<file path="src/rtl/exec_sequencer_if.sv">
// Request/result handshake bundle between decode, the execute sequencer and
// memory/writeback. The sequencer sits on the slave side of both channels.
interface exec_sequencer_if #(
    parameter int DATA_W = 16
);
    logic              req_valid;
    logic              req_ready;
    logic [3:0]        req_op;
    logic [DATA_W-1:0] req_a;
    logic [DATA_W-1:0] req_b;
    logic              req_flag_en;

    logic              res_valid;
    logic              res_ready;
    logic [DATA_W-1:0] res_lo;
    logic [DATA_W-1:0] res_hi;

    modport master (
        output req_valid, req_op, req_a, req_b, req_flag_en, res_ready,
        input  req_ready, res_valid, res_lo, res_hi
    );

    modport slave (
        input  req_valid, req_op, req_a, req_b, req_flag_en, res_ready,
        output req_ready, res_valid, res_lo, res_hi
    );
endinterface

</file>
<file path="src/rtl/exec_sequencer.sv">
// Execute-stage sequencer: takes one op at a time from decode, drives the
// neighbouring ALU for single-cycle ops or iterates it DATA_W times as a
// shift-add multiplier, owns the CCR and hands results to writeback.
//
// state | meaning
// IDLE  | ready for a new op from decode
// EXEC  | single ALU cycle, result and flags captured at the edge
// MUL   | one shift-add iteration per cycle, counter counts iterations
// DONE  | result valid, waiting for res_ready
module exec_sequencer #(
    parameter int DATA_W = 16,
    parameter int CNT_W  = 5
) (
    input  logic              clk,
    input  logic              rst,
    input  logic              flush,
    exec_sequencer_if.slave   bus,
    output logic [2:0]        alu_operation,
    output logic [DATA_W-1:0] alu_operand1,
    output logic [DATA_W-1:0] alu_operand2,
    input  logic [DATA_W-1:0] alu_result,
    input  logic [3:0]        alu_flags,
    output logic [3:0]        flags,
    output logic              busy
);

    typedef enum logic [1:0] {
        IDLE = 2'd0,
        EXEC = 2'd1,
        MUL  = 2'd2,
        DONE = 2'd3
    } state_t;

    state_t            state;
    state_t            state_nx;

    logic [2:0]        op_q;
    logic [DATA_W-1:0] a_q;      // operand A, also the multiplicand
    logic [DATA_W-1:0] b_q;      // operand B, reused as the low product half
    logic [DATA_W-1:0] hi_q;
    logic              flag_en_q;
    logic [CNT_W-1:0]  cnt_q;
    logic [DATA_W-1:0] res_lo_q;
    logic [DATA_W-1:0] res_hi_q;
    logic [3:0]        flags_q;

    logic              accept;
    logic              mul_last;
    logic [DATA_W-1:0] hi_nx;
    logic [DATA_W-1:0] lo_nx;

    assign accept   = (state == IDLE) && bus.req_valid && !flush;
    assign mul_last = (cnt_q == CNT_W'(DATA_W - 1));

    // The ALU carry becomes the top bit of the shifted partial product so a
    // full-width add never loses its carry-out.
    assign hi_nx = {alu_flags[2], alu_result[DATA_W-1:1]};
    assign lo_nx = {alu_result[0], b_q[DATA_W-1:1]};

    assign bus.req_ready = (state == IDLE);
    assign bus.res_valid = (state == DONE);
    assign bus.res_lo    = res_lo_q;
    assign bus.res_hi    = res_hi_q;
    assign flags         = flags_q;
    assign busy          = (state != IDLE);

    // Next-state selection and ALU drive; ALU inputs are parked at zero
    // outside EXEC/MUL.
    always_comb begin
        state_nx      = state;
        alu_operation = 3'b000;
        alu_operand1  = '0;
        alu_operand2  = '0;
        case (state)
            IDLE: begin
                if (accept) begin
                    state_nx = bus.req_op[3] ? MUL : EXEC;
                end
            end
            EXEC: begin
                alu_operation = op_q;
                alu_operand1  = a_q;
                alu_operand2  = b_q;
                state_nx      = DONE;
            end
            MUL: begin
                alu_operation = 3'b000;
                alu_operand1  = hi_q;
                alu_operand2  = b_q[0] ? a_q : '0;
                if (mul_last) begin
                    state_nx = DONE;
                end
            end
            DONE: begin
                if (bus.res_ready) begin
                    state_nx = IDLE;
                end
            end
            default: state_nx = IDLE;
        endcase
        if (flush && (state != IDLE)) begin
            state_nx = IDLE;
        end
    end

    // State, operand latch, multiplier datapath, result and CCR registers.
    // An aborted op leaves results and CCR untouched.
    always_ff @(posedge clk) begin
        if (rst) begin
            state     <= IDLE;
            op_q      <= '0;
            a_q       <= '0;
            b_q       <= '0;
            hi_q      <= '0;
            flag_en_q <= 1'b0;
            cnt_q     <= '0;
            res_lo_q  <= '0;
            res_hi_q  <= '0;
            flags_q   <= '0;
        end else begin
            state <= state_nx;
            case (state)
                IDLE: begin
                    if (accept) begin
                        op_q      <= bus.req_op[2:0];
                        a_q       <= bus.req_a;
                        b_q       <= bus.req_b;
                        flag_en_q <= bus.req_flag_en;
                        hi_q      <= '0;
                        cnt_q     <= '0;
                    end
                end
                EXEC: begin
                    if (!flush) begin
                        res_lo_q <= alu_result;
                        res_hi_q <= '0;
                        if (flag_en_q) begin
                            flags_q <= alu_flags;
                        end
                    end
                end
                MUL: begin
                    if (!flush) begin
                        hi_q  <= hi_nx;
                        b_q   <= lo_nx;
                        cnt_q <= cnt_q + CNT_W'(1);
                        if (mul_last) begin
                            res_hi_q <= hi_nx;
                            res_lo_q <= lo_nx;
                            if (flag_en_q) begin
                                flags_q <= {2'b00, hi_nx[DATA_W-1],
                                            ({hi_nx, lo_nx} == '0)};
                            end
                        end
                    end
                end
                default: ;
            endcase
        end
    end

endmodule

</file>
<file path="src/flat_wrapper.sv">
// flat-port wrapper written by rule: the top's interface ports become plain ports
module exec_sequencer_flat 
#(
    parameter int DATA_W = 16,
    parameter int CNT_W  = 5
)
  (clk, rst, flush, alu_operation, alu_operand1, alu_operand2, alu_result, alu_flags, flags, busy, bus_req_valid, bus_req_op, bus_req_a, bus_req_b, bus_req_flag_en, bus_res_ready, bus_req_ready, bus_res_valid, bus_res_lo, bus_res_hi);
  exec_sequencer_if #(.DATA_W(DATA_W)) bus_i ();
  input  logic clk;
  input  logic rst;
  input  logic flush;
  output logic [2:0] alu_operation;
  output logic [DATA_W-1:0] alu_operand1;
  output logic [DATA_W-1:0] alu_operand2;
  input  logic [DATA_W-1:0] alu_result;
  input  logic [3:0] alu_flags;
  output logic [3:0] flags;
  output logic busy;
  input wire logic [$bits(bus_i.req_valid)-1:0] bus_req_valid;
  input wire logic [$bits(bus_i.req_op)-1:0] bus_req_op;
  input wire logic [$bits(bus_i.req_a)-1:0] bus_req_a;
  input wire logic [$bits(bus_i.req_b)-1:0] bus_req_b;
  input wire logic [$bits(bus_i.req_flag_en)-1:0] bus_req_flag_en;
  input wire logic [$bits(bus_i.res_ready)-1:0] bus_res_ready;
  output wire logic [$bits(bus_i.req_ready)-1:0] bus_req_ready;
  output wire logic [$bits(bus_i.res_valid)-1:0] bus_res_valid;
  output wire logic [$bits(bus_i.res_lo)-1:0] bus_res_lo;
  output wire logic [$bits(bus_i.res_hi)-1:0] bus_res_hi;
  assign bus_i.req_valid = bus_req_valid;
  assign bus_i.req_op = bus_req_op;
  assign bus_i.req_a = bus_req_a;
  assign bus_i.req_b = bus_req_b;
  assign bus_i.req_flag_en = bus_req_flag_en;
  assign bus_i.res_ready = bus_res_ready;
  assign bus_req_ready = bus_i.req_ready;
  assign bus_res_valid = bus_i.res_valid;
  assign bus_res_lo = bus_i.res_lo;
  assign bus_res_hi = bus_i.res_hi;
  exec_sequencer #(.DATA_W(DATA_W), .CNT_W(CNT_W)) u_core (.clk(clk), .rst(rst), .flush(flush), .bus(bus_i), .alu_operation(alu_operation), .alu_operand1(alu_operand1), .alu_operand2(alu_operand2), .alu_result(alu_result), .alu_flags(alu_flags), .flags(flags), .busy(busy));
endmodule
</file>
<file path="config.mk">
export PLATFORM = asap7
export DESIGN_NAME = exec_sequencer_flat
export DESIGN_NICKNAME = d
export VERILOG_FILES = /design/src/rtl/exec_sequencer_if.sv /design/src/rtl/exec_sequencer.sv /design/src/flat_wrapper.sv
export SDC_FILE = /design/constraint.sdc
export NUM_CORES = 1
export LEC_CHECK = 0
export BUFFER_PORTS_ARGS = -buffer_cell BUFx2_ASAP7_75t_R
export CAP_MARGIN = 20
export CORE_MARGIN = 1
export CORE_UTILIZATION = 54
export CORNER = TC
export DETAILED_ROUTE_END_ITERATION = 8
export HOLD_SLACK_MARGIN = 12.0
export PLACE_DENSITY = 0.82
export SLEW_MARGIN = 20
export SYNTH_ARGS = -nofsm -noshare
export SYNTH_HDL_FRONTEND = slang
export SYNTH_SLANG_ARGS = --single-unit
</file>
<file path="constraint.sdc">
# times in ps, capacitances in fF
create_clock -name clk -period 385 [get_ports clk]
set_clock_uncertainty 15 [all_clocks]
set_input_delay 0 -clock clk [delete_from_list [all_inputs] [get_ports clk]]
set_output_delay 0 -clock clk [all_outputs]
set_load 2 [all_outputs]
</file>
# --- Yosys cells after proc, flatten, opt, wreduce, memory -nomap -nowiden ---
# Index checks and enable logic that the tools add are counted.
op_classes:
  add_sub_neg: 1
  n_eq_ne: 11
  n_mux: 32
  n_reduce_logical: 15
ops:
  columns: ["op", "count"]
  rows:
  - ["case mux 16 bit (2 select lines)", 6]
  - ["two-way mux 16 bit", 11]
  - ["logical NOT 32 bit", 1]
  - ["two-way mux 4 bit", 5]
  - ["two-way mux 5 bit", 2]
  - ["case mux 5 bit (2 select lines)", 1]
  - ["two-way mux 2 bit", 4]
  - ["inequality test 2 x 1 -> 1 bit (second input constant)", 4]
  - ["case mux 2 bit (4 select lines)", 1]
  - ["case mux 4 bit (2 select lines)", 1]
  - ["inequality test 2 bit (second input constant)", 3]
  - ["AND reduction 3 bit", 2]
  - ["AND reduction 6 bit", 1]
  - ["nonzero test 2 bit", 3]
  - ["adder 5 x 1 -> 5 bit (second input constant)", 1]
  - ["equality test 5 x 4 -> 1 bit (second input constant)", 1]
  - ["equality test 2 bit (second input constant)", 2]
  - ["AND reduction 4 bit", 1]
  - ["logical AND 1 bit", 3]
  - ["two-way mux 3 bit", 1]
  - ["equality test 2 x 1 -> 1 bit (second input constant)", 1]
  - ["logical NOT 2 bit", 1]
  - ["AND reduction 2 bit", 1]
  - ["OR reduction 2 bit", 1]
  - ["logical NOT 1 bit", 1]
totals:
  register_bits: 95
  input_bits: 62
  elab_cells: 69

# --- Longest topological paths before layout ---
# Gate-level depths: netlist (run 1).
depth:
  word_depth: 5
  mapped_depth: 8

# --- Least setup slack after synthesis (run 1) ---
# OpenSTA, ideal clock, no wires.
synth_path:
  kind: "register to register"
  start: "register u_core.cnt_q[0]"
  end: "register u_core.flags_q[2], in the netlist u_core.flags[2]"
  setup_time_ps: 21.6
  arrival_time_ps: 272.7
  required_time_ps: 348.4
  path_slack_ps: 75.7
  stages_incl_launch_ff: 8
  synth_period_minus_slack_ps: 309.3
  path_cell_list: "DFFHQNx1 BUFx6f OR4x1 OR4x1 AO21x2 BUFx6f OR4x1 AOI21x1"
synth_via:
  elab_chain_cells: 3
synth_rtl:
  columns: ["item", "line_no", "text"]
  rows:
  - ["start, declared", "exec_sequencer.sv:42", "logic [CNT_W-1:0] cnt_q;"]
  - ["start signal, assigned", "exec_sequencer.sv:146", "cnt_q <= cnt_q + CNT_W'(1);"]
  - ["equality test 5 x 4 -> 1 bit", "exec_sequencer.sv:53", "assign mul_last = (cnt_q == CNT_W'(DATA_W - 1));"]
  - ["inequality test 2 x 1 -> 1 bit (no source line)", null, null]
  - ["AND reduction 6 bit (no source line)", null, null]
  - ["end signal, assigned", "exec_sequencer.sv:138", "flags_q <= alu_flags;"]
  - ["end signal, assigned", "exec_sequencer.sv:151", "flags_q <= {2'b00, hi_nx[DATA_W-1],"]
  - ["end, declared", "exec_sequencer.sv:45", "logic [3:0] flags_q;"]
# Every way passes these cells.
# A chain may end at the register's enable or synchronous reset.

# --- Final worst setup path (run 1) ---
layout_path:
  start: "register u_core.state[0]"
  end: "output alu_operand2[0]"
layout_via:
  elab_chain_cells: 2
layout_rtl:
  columns: ["item", "line_no", "text"]
  rows:
  - ["start, declared", "exec_sequencer.sv:34", "state_t state;"]
  - ["start signal, assigned", "exec_sequencer.sv:121", "state <= state_nx;"]
  - ["equality test 2 bit / equality test 2 x 1 -> 1 bit (equally long branches)", "exec_sequencer.sv:74", "case (state)"]
  - ["case mux 16 bit (2 select lines) (*)", "exec_sequencer.sv:74", null]
  - ["end, declared", "flat_wrapper.sv:14", "output logic [DATA_W-1:0] alu_operand2;"]
# Every way passes the cells marked *; elsewhere a longest branch is shown, timed or not.

==> results of run 1 <==
==> layout by cell type (no fill, tap or decap), types with 10 or more instances in the layout <==
master and n:
BUFx2 390, DFFHQNx1 95, OA211x2 88, INVx1 83, AO21x1 54, NAND2x1 41
OAI22x1 31, AOI211x1 17, OAI21x1 15, OR4x1 10
==> routing by layer <==
metal	up-vias	GRT usage, %	part of all wire (%)
M7	-	0	0
M6	0	0	0
M5	2	5.48	5.6
M4	181	4.12	15
M3	794	25.8	50
M2	3617	29.3	30
M1	2586	-	-
==> layout make-up <==
cell class	count	area, um2	area share (%)
repair buffers	400	29.4	29.7
well taps	82	2.39	2.41
clock inverters	4	0.569	0.574
clock buffers	12	1.87	1.88
multi-input cells	301	33.4	33.7
flip-flops and latches	95	27.7	28.0
inverters	84	3.69	3.72
==> through the flow <==
stage               hold WS [ps]  power, mW  util [%]  cell area, um2
global placement            20.7      0.435      62.8            78.1
global route                11.8      0.697      79.7            99.1
floorplan                   2.80      0.409         -            68.6
CTS                        -33.0      0.657      73.4            91.3
detailed placement          21.0      0.436      62.8            78.1
finish                      13.7      0.686      79.7            99.1
==> power breakdown <==
group | internal (mW) | switching [mW] | total [mW]
combinational | 0.0785 | 0.0669 | 0.145
sequential | 0.311 | 0.0199 | 0.330
clock | 0.102 | 0.108 | 0.210
total | 0.491 | 0.195 | 0.686
==> critical path: cells and delay by family (launching register included) <==
family                 cells  cell delay [ps]
AOI/OAI and AO/OA          1               44
buffers and inverters      3              126
DFF                        1               61
and+or+nand+nor            2               33
==> sequential cells by signal, indices dropped and copies added, names as in the netlist <==
| signal | flops |
|---|---|
| u_core.bus.res_lo | 16 |
| u_core.flags | 4 |
| u_core.hi_q | 16 |
| u_core.a_q | 16 |
| u_core.op_q | 3 |
| u_core.flag_en_q | 1 |
| u_core.bus.res_hi | 16 |
| u_core.b_q | 16 |
| u_core.state | 2 |
| u_core.cnt_q | 5 |
==> worst paths after layout <==
check | from | end | depth (start not counted)
min reg2reg | u_core.bus.res_lo[1]$_SDFFE_PP0P_ | u_core.bus.res_lo[1]$_SDFFE_PP0P_ | 1
max reg2reg | u_core.cnt_q[1]$_SDFFE_PP0P_ | u_core.bus.res_lo[7]$_SDFFE_PP0P_ | 7
max | u_core.state[0]$_SDFFE_PP0P_ | alu_operand2[0] | 6
min | bus_req_flag_en | u_core.flag_en_q$_SDFFE_PP0P_ | 6
==> cell families after synthesis <==
group                  after synthesis  share of synthesized area, %
DFF                                 95                          40.4
buffers and inverters              132                          10.9
and+or+nand+nor                     80                          10.7
AOI/OAI and AO/OA                  221                          38.1
==> key figures, run 1 <==
Worst setup path
  • Critical Path Fanout Max: 35
  • Setup crit end kind: primary output
  • WP data required: approximately 370 ps
  • Cells along the critical path: INVx1 -> NAND2x2 -> BUFx3 -> OA21x2 -> NOR2x1 -> BUFx2
  • FF-to-FF setup slack: around 11 ps
  • Slowest stage delay, CP: 69 ps
  • Slowest CP cell: BUFx3
  • CP Launch Type: flop
  • Worst Path Arrival: 360 ps
  • Critical path class: reg2out

Run status
  • Status: finished clean

Power
  • LEAKAGE: roughly 92 nW
  • Max VDD drop: just under 0.005 V
  • Pwr dens: approximately 6900 nW/um2

Clock tree
  • Clk root buf: BUFx4
  • Post-CTS setup buffers: 0
  • Hold Buf Count CTS: roughly 150
  • Clk slew on worst S/H paths: between 20 and 30 ps
  • Post-cts sizing count: 0
  • Clk sinks: between 90 and 100
  • CTS tree: built
  • H-tree depth: 3
  • Worst-skew pair later-pin latency: roughly 70 ps
  • Num CTS Buffers: 9
  • Clk buf depth: 2

Logic synthesis
  • Synth area leader: DFFHQNx1
  • Number of synthesized register bits: between 90 and 100
  • Synthesized Nets: 590
  • Prevailing post-synth register cell: DFFHQNx1
  • Post-Synthesis Cells: 528
  • Register area share after synthesis: around 40%
  • Distinct cells, synth: 25
  • Yosys warning count: 1
  • Post-synthesis cell area: slightly below 70 um2
  • Most numerous cell in the Yosys netlist: DFFHQNx1
  • Syn avg cell area: 0.130 um2
  • Post-synth top area share: about two fifths
  • Synth top area cells: DFFHQNx1 40%, OA211x2 15%, AO21x1 6.9%
  • Asr flop ratio synth: 0%
  • Post-synth top cells: 95 x DFFHQNx1, 88 x OA211x2, 84 x INVx1, 54 x AO21x1, 41 x NAND2x1

Placed design
  • Routability cong.: roughly 0.58
  • Port buffer count: approximately 140
  • Placed cell count: about 710
  • Place WS: between 50 and 60 ps
  • DPL Wire Length: approximately 1200 um

Route
  • Drt pass-1 iters: 4
  • Drt wl/cell: approximately 2.3 um
  • Post-DR vias/cell: ~7.3
  • DRC violations left: 0
  • Post-route M2 wirelength: between 600 and 700 um
  • Total number of vias: slightly above 7,000
  • WL M3: 1140 um
  • Number of routed nets with antenna violations: 0
  • Initial DRC count: between 150 and 200
  • Routed wl M4: approximately 340 um
  • Routed WL: between 2000 and 2500 um

Timing
  • Fin crit share: 97.4%
  • Slew Viols, Final: 0
  • Period minus WS final: around 380 ps
  • Slew @ Worst Pin: approximately 220 ps
  • Max Clk Rate: approximately 2700 MHz
  • Setup TNS: 0 ps
  • Final WS setup: roughly 10 ps
  • Final setup vio count: 0
  • Final hold vios: 0
  • RSZ-0062 raised after global routing: no
  • Rel. slew slack: 31.7%

Floorplanning
  • Die extent in x: about 13 um
  • Die area: ~180 um2
  • IO Pins: between 100 and 150
  • Core area: ~120 um2
  • Die Ht: between 10 and 15 um
  • Standard-cell row count: between 40 and 50
  • Starting Density: a little under three fifths

Cells and area
  • Number of diodes: 0
  • Area delta synth->final: 44.5%
  • Fill count: about 490
  • # nets final: 953
  • Finished Layout Cells: between 900 and 1,000
  • Share of cells above drive strength 1: a little under three fifths

Global route
  • Vias in the first global route: around 6,000
  • Grt ovf: 0
  • Pin count of the biggest net entering global routing: 72
  • Gr usage total: between 10% and 20%
  • First-pass GRT wire length: about 3000 um

Min path
  • Hold/Removal Path Class: in2reg

Run
  • Max Cap Viol: 0
No activity file was read; power rests on OpenSTA's default activity.
==> run 2: changes to the inputs <==
==> constraint.sdc (replaced) <==
# times in ps, capacitances in fF
create_clock -name clk -period 385 [get_ports clk]
set_clock_uncertainty 15 [all_clocks]
set_input_delay 0 -clock clk [delete_from_list [all_inputs] [get_ports clk]]
set_output_delay 0 -clock clk [all_outputs]
set_load 1 [all_outputs]
==> key figures, run 2 (same netlist as run 1, synthesis figures left out) <==
Run status
  • Status: finished clean

Clock tree
  • Clk buf depth: 2 (unchanged)
  • Post-cts sizing count: 0 (unchanged)
  • CTS tree: built
  • Worst-skew pair later-pin latency: 67 ps (-4 ps)
  • Clk slew on worst S/H paths: 29 ps (about the same)
  • Clk sinks: 95 (unchanged)
  • Clk root buf: BUFx4
  • Num CTS Buffers: 9 (unchanged)
  • H-tree depth: 3 (unchanged)

Cells and area
  • Number of diodes: 0 (unchanged)
  • Fin util: 77.5% (-2.2 points)
  • Area delta synth->final: 40.4%
  • Share of cells above drive strength 1: 55.9% (-1.7 points)
  • Most common cell after layout, fill and taps aside: BUFx2
  • Most frequent cells in the layout: 354 x BUFx2, 95 x DFFHQNx1, 88 x OA211x2, 83 x INVx1, 54 x AO21x1
  • Design area: 96.3 um2 (-2.8%)
  • # nets final: 918 (-3.7%)

Worst setup path
  • Worst R2R Start: u_core.cnt_q[1]$_SDFFE_PP0P_
  • Crit path capture: u_core.bus.res_lo[6]$_SDFFE_PP0P_
  • CP Launch Type: flop
  • Crit Reg-Reg Endpoint: u_core.bus.res_lo[6]$_SDFFE_PP0P_
  • Setup crit end kind: flop
  • FF-to-FF setup slack: 14 ps (+3 ps)
  • WP data required: 436 ps (+66 ps)
  • Depth of the most critical reg-to-reg path: 7 (unchanged)
  • Critical Path Fanout Max: 27 (-23%)
  • Worst Path Arrival: 421 ps (+61 ps)
  • Critical path class: reg2reg
  • CP Launch Point: u_core.cnt_q[1]$_SDFFE_PP0P_

Global route
  • Vias in the first global route: 5,954 (-0.23%)
  • Pin count of the biggest net entering global routing: 72 (unchanged)
  • Grt ovf: 0 (unchanged)
  • Gr usage total: 13.0% (-0.25 points)
  • First-pass GRT wire length: 2950 um (-1.1%)

Floorplanning
  • IO Pins: 136 (unchanged)
  • Starting Density: 55.2% (unchanged)
  • Die extent in x: 13.3 um (unchanged)
  • Die Ht: 13.3 um (unchanged)
  • Standard-cell row count: 41 (unchanged)
  • Die area: 176 um2 (unchanged)
  • Core area: 124 um2 (unchanged)

Power
  • Pwr dens: 6940 nW/um2 (+0.25%)
  • LEAKAGE: 89.3 nW (-3.2%)
  • Max VDD drop: 0.00488 V (+0.56%)

Timing
  • Setup TNS: 0 ps (unchanged)
  • Hold slack final: 14.5 ps (+0.716 ps)
  • RSZ-0062 raised after global routing: no
  • Period minus WS final: 371 ps (-4.46 ps)
  • Final setup vio count: 0 (unchanged)
  • Rel. slew slack: 26.6% (-5.2 points)
  • Fin crit share: 96.3% (-1.2 points)
  • Max Clk Rate: 2700 MHz (+1.2%)
  • Slew Viols, Final: 0 (unchanged)
  • Slew @ Worst Pin: 235 ps (+16.5 ps)
  • Final hold vios: 0 (unchanged)

Placed design
  • Routability cong.: 0.578 (-0.29%)
  • DPL Wire Length: 1220 um (-2.4%)
  • Placed cell areas: 78.2 um2 (about the same)
  • Port buffer count: 135 (unchanged)

Route
  • Routed wl M4: 323 um (-5.6%)
  • Drt wl/cell: 2.22 um (-5.2%)
  • Post-route M2 wirelength: 635 um (-6.3%)
  • Post-DR vias/cell: 7.22 (-1.6%)
  • Total number of vias: 6,811 (-5.1%)
  • Drt pass-1 iters: 4 (unchanged)
  • Number of routed nets with antenna violations: 0 (unchanged)
  • Initial DRC count: 190 (+6.7%)
  • Routed WL: 2090 um (-8.6%)
  • WL M3: 1020 um (-10%)
  • DRC violations left: 0 (unchanged)

Run
  • Max Cap Viol: 0 (unchanged)

Min path
  • Hold/Removal Path Class: in2reg
## run 2: per-stage QoR
step                cells  power (mW)  setup slack [ps]
floorplan             528       0.407              75.7
global placement      708       0.433              60.1
detailed placement    708       0.434              54.7
CTS                   870       0.648              28.4
global route          943       0.682              5.62
finish                943       0.668              14.3
## run 2: timing repair
item | CTS | global route
endpoints found under the hold margin | 95 | 65
setup endpoints to repair | 0 | 0
hold buffers | 146 | 73
setup buffers | 0 | 0
## run 2: how the worst min path moves through the flow
| stage | to | slack (ps) | startpoint | cells past startpoint |
|---|---|---|---|---|
| after floorplan | u_core.flags[3]$_SDFFE_PP0P_ | 3 | alu_flags[3] | 3 |
| after global placement | u_core.a_q[6]$_SDFFE_PP0P_ | 21 | bus_req_a[6] | 2 |
| after detailed placement | u_core.a_q[0]$_SDFFE_PP0P_ | 21 | bus_req_a[0] | 2 |
| after CTS | u_core.bus.res_lo[5]$_SDFFE_PP0P_ | -31 | alu_result[5] | 4 |
| after global routing | u_core.a_q[6]$_SDFFE_PP0P_ | 13 | bus_req_a[6] | 6 |
| final | u_core.state[1]$_SDFFE_PP0P_ | 14 | bus_req_op[3] | 8 |
## run 2: layer usage
metal / GRT usage (%) / vias to the layer above / share of wire (%)
M6: 0 / 0 / 0.096
M4: 3.91 / 125 / 15
M2: 29.1 / 3475 / 30
M1: - / 2516 / -
M3: 25.4 / 693 / 49
M5: 5.06 / 2 / 5.2
M7: 0 / - / 0
## run 2: power by group
group / internal [mW] / switching [mW]
clock: 0.102 / 0.101
combinational: 0.0742 / 0.0610
sequential: 0.311 / 0.0195
## run 2: area by class of cell
cell class              instances  area [um2]
clock buffers                  14        2.00
clock inverters                 2       0.175
fillers                       528        28.0
inverters                      84        3.69
multi-input cells             301        33.4
flip-flops and latches         95        27.7
well taps                      82        2.39
repair buffers                365        26.9
## run 2: worst max-delay path, cell delays in order, from the launching register on
cell and delay (ps):
DFFHQNx1 70, OR4x1 52, OR4x1 50, AOI21x1 44
BUFx3 51, OA211x2 39, AOI211x1 12, BUFx2 27
==> run 3: changes to the inputs <==
--- a/config.mk
+++ b/config.mk
@@ -8,11 +8,12 @@
 export BUFFER_PORTS_ARGS = -buffer_cell BUFx2_ASAP7_75t_R
 export CAP_MARGIN = 20
 export CORE_MARGIN = 1
-export CORE_UTILIZATION = 54
+export CORE_UTILIZATION = 49
 export CORNER = TC
 export DETAILED_ROUTE_END_ITERATION = 8
+export GPL_ROUTABILITY_DRIVEN = 1
 export HOLD_SLACK_MARGIN = 12.0
-export PLACE_DENSITY = 0.82
+export PLACE_DENSITY = 0.78
 export SLEW_MARGIN = 20
 export SYNTH_ARGS = -nofsm -noshare
 export SYNTH_HDL_FRONTEND = slang
==> constraint.sdc (replaced) <==
# times in ps, capacitances in fF
create_clock -name clk -period 320 [get_ports clk]
set_clock_uncertainty 15 [all_clocks]
set_input_delay 0 -clock clk [delete_from_list [all_inputs] [get_ports clk]]
set_output_delay 0 -clock clk [all_outputs]
set_load 1 [all_outputs]
==> key figures, run 3 (same netlist as run 1, synthesis figures left out) <==
Placed design
  • Port buffer count: 135 (unchanged)
  • DPL Wire Length: 1290 um (+6.2%)
  • Routability cong.: 0.602 (+4.3%)

Floorplanning
  • Standard-cell row count: 43 (+4.9%)
  • Die extent in x: 13.8 um (+4.2%)
  • Starting Density: 50.2% (-5.0 points)
  • Die area: 191 um2 (+8.6%)
  • Core area: 137 um2 (+9.9%)
  • IO Pins: 136 (unchanged)
  • Die Ht: 13.8 um (+4.2%)

Timing
  • Fin crit share: 100%
  • Final hold vios: 0 (unchanged)
  • Final setup vio count: 1 (+1)
  • Max Clk Rate: 3110 MHz
  • Final WS setup: -1.30 ps (-15.6 ps)
  • Period minus WS final: 321 ps
  • Rel. slew slack: 27.3% (+0.76 points)
  • RSZ-0062 raised after global routing: yes
  • Slew @ Worst Pin: 232 ps (-2.44 ps)
  • Setup TNS: -1.30 ps (-1.30 ps)
  • Slew Viols, Final: 0 (unchanged)

Power
  • Gate power share: 22.2% (+2.0 points)
  • Switching share of total power: 28.6% (+1.4 points)
  • Net Switching: 0.220 mW (+21%)
  • Sequential share of power: 51.3% (+1.9 points)
  • LEAKAGE: 91.2 nW (+2.2%)
  • Pint: 0.549 mW (+13%)
  • Pwr dens: 7900 nW/um2 (+14%)
  • Clock power frac: 26.6% (-3.8 points)
  • Max VDD drop: 0.00414 V (-15%)

Cells and area
  • Area delta synth->final: 41.8%
  • # nets final: 926 (+0.87%)
  • Number of diodes: 0 (unchanged)
  • Fin util: 71.1% (-6.3 points)
  • Most common cell after layout, fill and taps aside: BUFx2
  • Most frequent cells in the layout: 348 x BUFx2, 95 x DFFHQNx1, 88 x OA211x2, 82 x INVx1, 54 x AO21x1
  • Share of cells above drive strength 1: 56.5% (+0.64 points)

Route
  • Routed wl M4: 304 um (-5.9%)
  • Post-route M2 wirelength: 652 um (+2.7%)
  • DRC violations left: 0 (unchanged)
  • Drt wl/cell: 2.15 um (-3.1%)
  • Initial DRC count: 207 (+8.9%)
  • Post-DR vias/cell: 7.00 (-3.1%)
  • Drt pass-1 iters: 4 (unchanged)
  • WL M3: 986 um (-3.5%)
  • Top sig layer: M6
  • Number of routed nets with antenna violations: 0 (unchanged)
  • Routed WL: 2050 um (-1.8%)
  • Total number of vias: 6,683 (-1.9%)

Clock tree
  • CTS tree: built
  • Clk slew on worst S/H paths: 29 ps (about the same)
  • H-tree depth: 3 (unchanged)
  • Clk buf depth: 2 (unchanged)
  • Worst-skew pair later-pin latency: 66 ps (about the same)
  • Num CTS Buffers: 9 (unchanged)
  • Clk root buf: BUFx4
  • Clk sinks: 95 (unchanged)

Worst setup path
  • Slowest stage delay, CP: 60 ps (-10 ps)
  • Setup crit end kind: primary output
  • Depth of the most critical reg-to-reg path: 7 (unchanged)
  • Most used cell, CP: BUFx3
  • WP data required: 305 ps (-131 ps)
  • CP delay by family, top: buffers and inverters
  • Cells along the critical path: INVx1 -> BUFx3 -> NAND2x2 -> BUFx16f -> OA21x2 -> NOR2x1 -> BUFx3
  • Levels on crit path: 7 (unchanged)
  • Crit path capture: alu_operand2[0]
  • Crit Reg-Reg Endpoint: u_core.a_q[10]$_SDFFE_PP0P_
  • FF-to-FF setup slack: 5 ps (-9 ps)
  • CP Launch Point: u_core.state[0]$_SDFFE_PP0P_
  • Worst Path Arrival: 306 ps (-115 ps)
  • CP Launch Type: flop
  • Critical Path Fanout Max: 35 (+30%)
  • Crit path buf inv count: 4 (+2)
  • Worst R2R Start: u_core.state[1]$_SDFFE_PP0P_
  • Critical path class: reg2out
  • Slowest CP cell: DFFHQNx1

Run status
  • Status: complete, but fails checks
  • Failing checks: setup timing

Min path
  • Hold/Removal Path Class: in2reg

Global route
  • Grt ovf: 0 (unchanged)
  • Vias in the first global route: 5,893 (-1.0%)
  • First-pass GRT wire length: 2920 um (-0.81%)
  • Gr usage total: 11.9% (-1.0 points)
  • Pin count of the biggest net entering global routing: 72 (unchanged)

Run
  • Max Cap Viol: 0 (unchanged)
run 3: cell count changes in the layout (fill, tap and decap cells not counted):
cell     change
BUFx3       +11
BUFx2        -6
INVx3        +2
BUFx10       +1
BUFx16f      +1
BUFx24       -1
INVx1        -1
INVx2        +1
OR3x1        -1
OR3x2        +1
run 3: cell type report:
class,instances,area (um2)
inverters,84,3.70
flip-flops and latches,95,27.7
fillers,607,39.5
repair buffers,373,28.2
multi-input cells,301,33.4
well taps,86,2.51
clock buffers,12,1.36
clock inverters,4,0.321
run 3: per-layer routing:
| layer | up-vias | global-route usage [%] |
|---|---|---|
| M5 | 2 | 5.05 |
| M2 | 3455 | 26.1 |
| M1 | 2532 | - |
| M7 | - | 0 |
| M6 | 0 | 0 |
| M4 | 113 | 4.21 |
| M3 | 581 | 23.1 |
run 3: worst min path at each step:
stage / start / to / slack, ps / cells after the start
4_1_cts: alu_result[13] / u_core.bus.res_lo[13]$_SDFFE_PP0P_ / -30 / 4
3_3_place_gp: bus_req_a[5] / u_core.a_q[5]$_SDFFE_PP0P_ / 21 / 2
5_1_grt: rst / u_core.b_q[3]$_SDFFE_PP0P_ / 13 / 7
3_5_place_dp: bus_req_a[5] / u_core.a_q[5]$_SDFFE_PP0P_ / 21 / 2
6_report: rst / u_core.b_q[3]$_SDFFE_PP0P_ / 12 / 7
2_1_floorplan: alu_flags[3] / u_core.flags[3]$_SDFFE_PP0P_ / 3 / 3
run 3: power groups by stage:
stage | registers (mW) | logic (mW) | clock network, mW
after floorplan | 0.406 | 0.0840 | 0
after global placement | 0.408 | 0.117 | 0
after detailed placement | 0.408 | 0.119 | 0
after CTS | 0.393 | 0.152 | 0.202
after global routing | 0.395 | 0.177 | 0.212
final | 0.394 | 0.170 | 0.204
run 3: worst min-delay path, cell delays in order:
cell and delay, ps:
BUFx2 13, BUFx2 15, BUFx2 18, BUFx2 18
BUFx3 19, AOI211x1 9, BUFx2 18
run 3: through the flow:
step                std cells  total power [mW]  area [um2]  worst slack (ps)  hold WS [ps]
finish                    955             0.768        97.2             -1.30          11.9
global route              955             0.783        97.2             -8.91          13.2
floorplan                 528             0.490        68.6              10.7          2.80
global placement          725             0.526        79.7              13.9          20.8
CTS                       890             0.747        92.3              1.18         -29.6
detailed placement        725             0.527        79.7              11.6          20.8
run 3: repair_timing:
item / 4_1_cts / 5_1_grt
hold buffers: 149 / 65
setup endpoints to repair: 26 / 16
pin swaps: 0 / 1
hold endpoints to repair: 95 / 58
gates resized for setup: 3 / 6
cloned: 0 / 0
setup buffers: 1 / 0
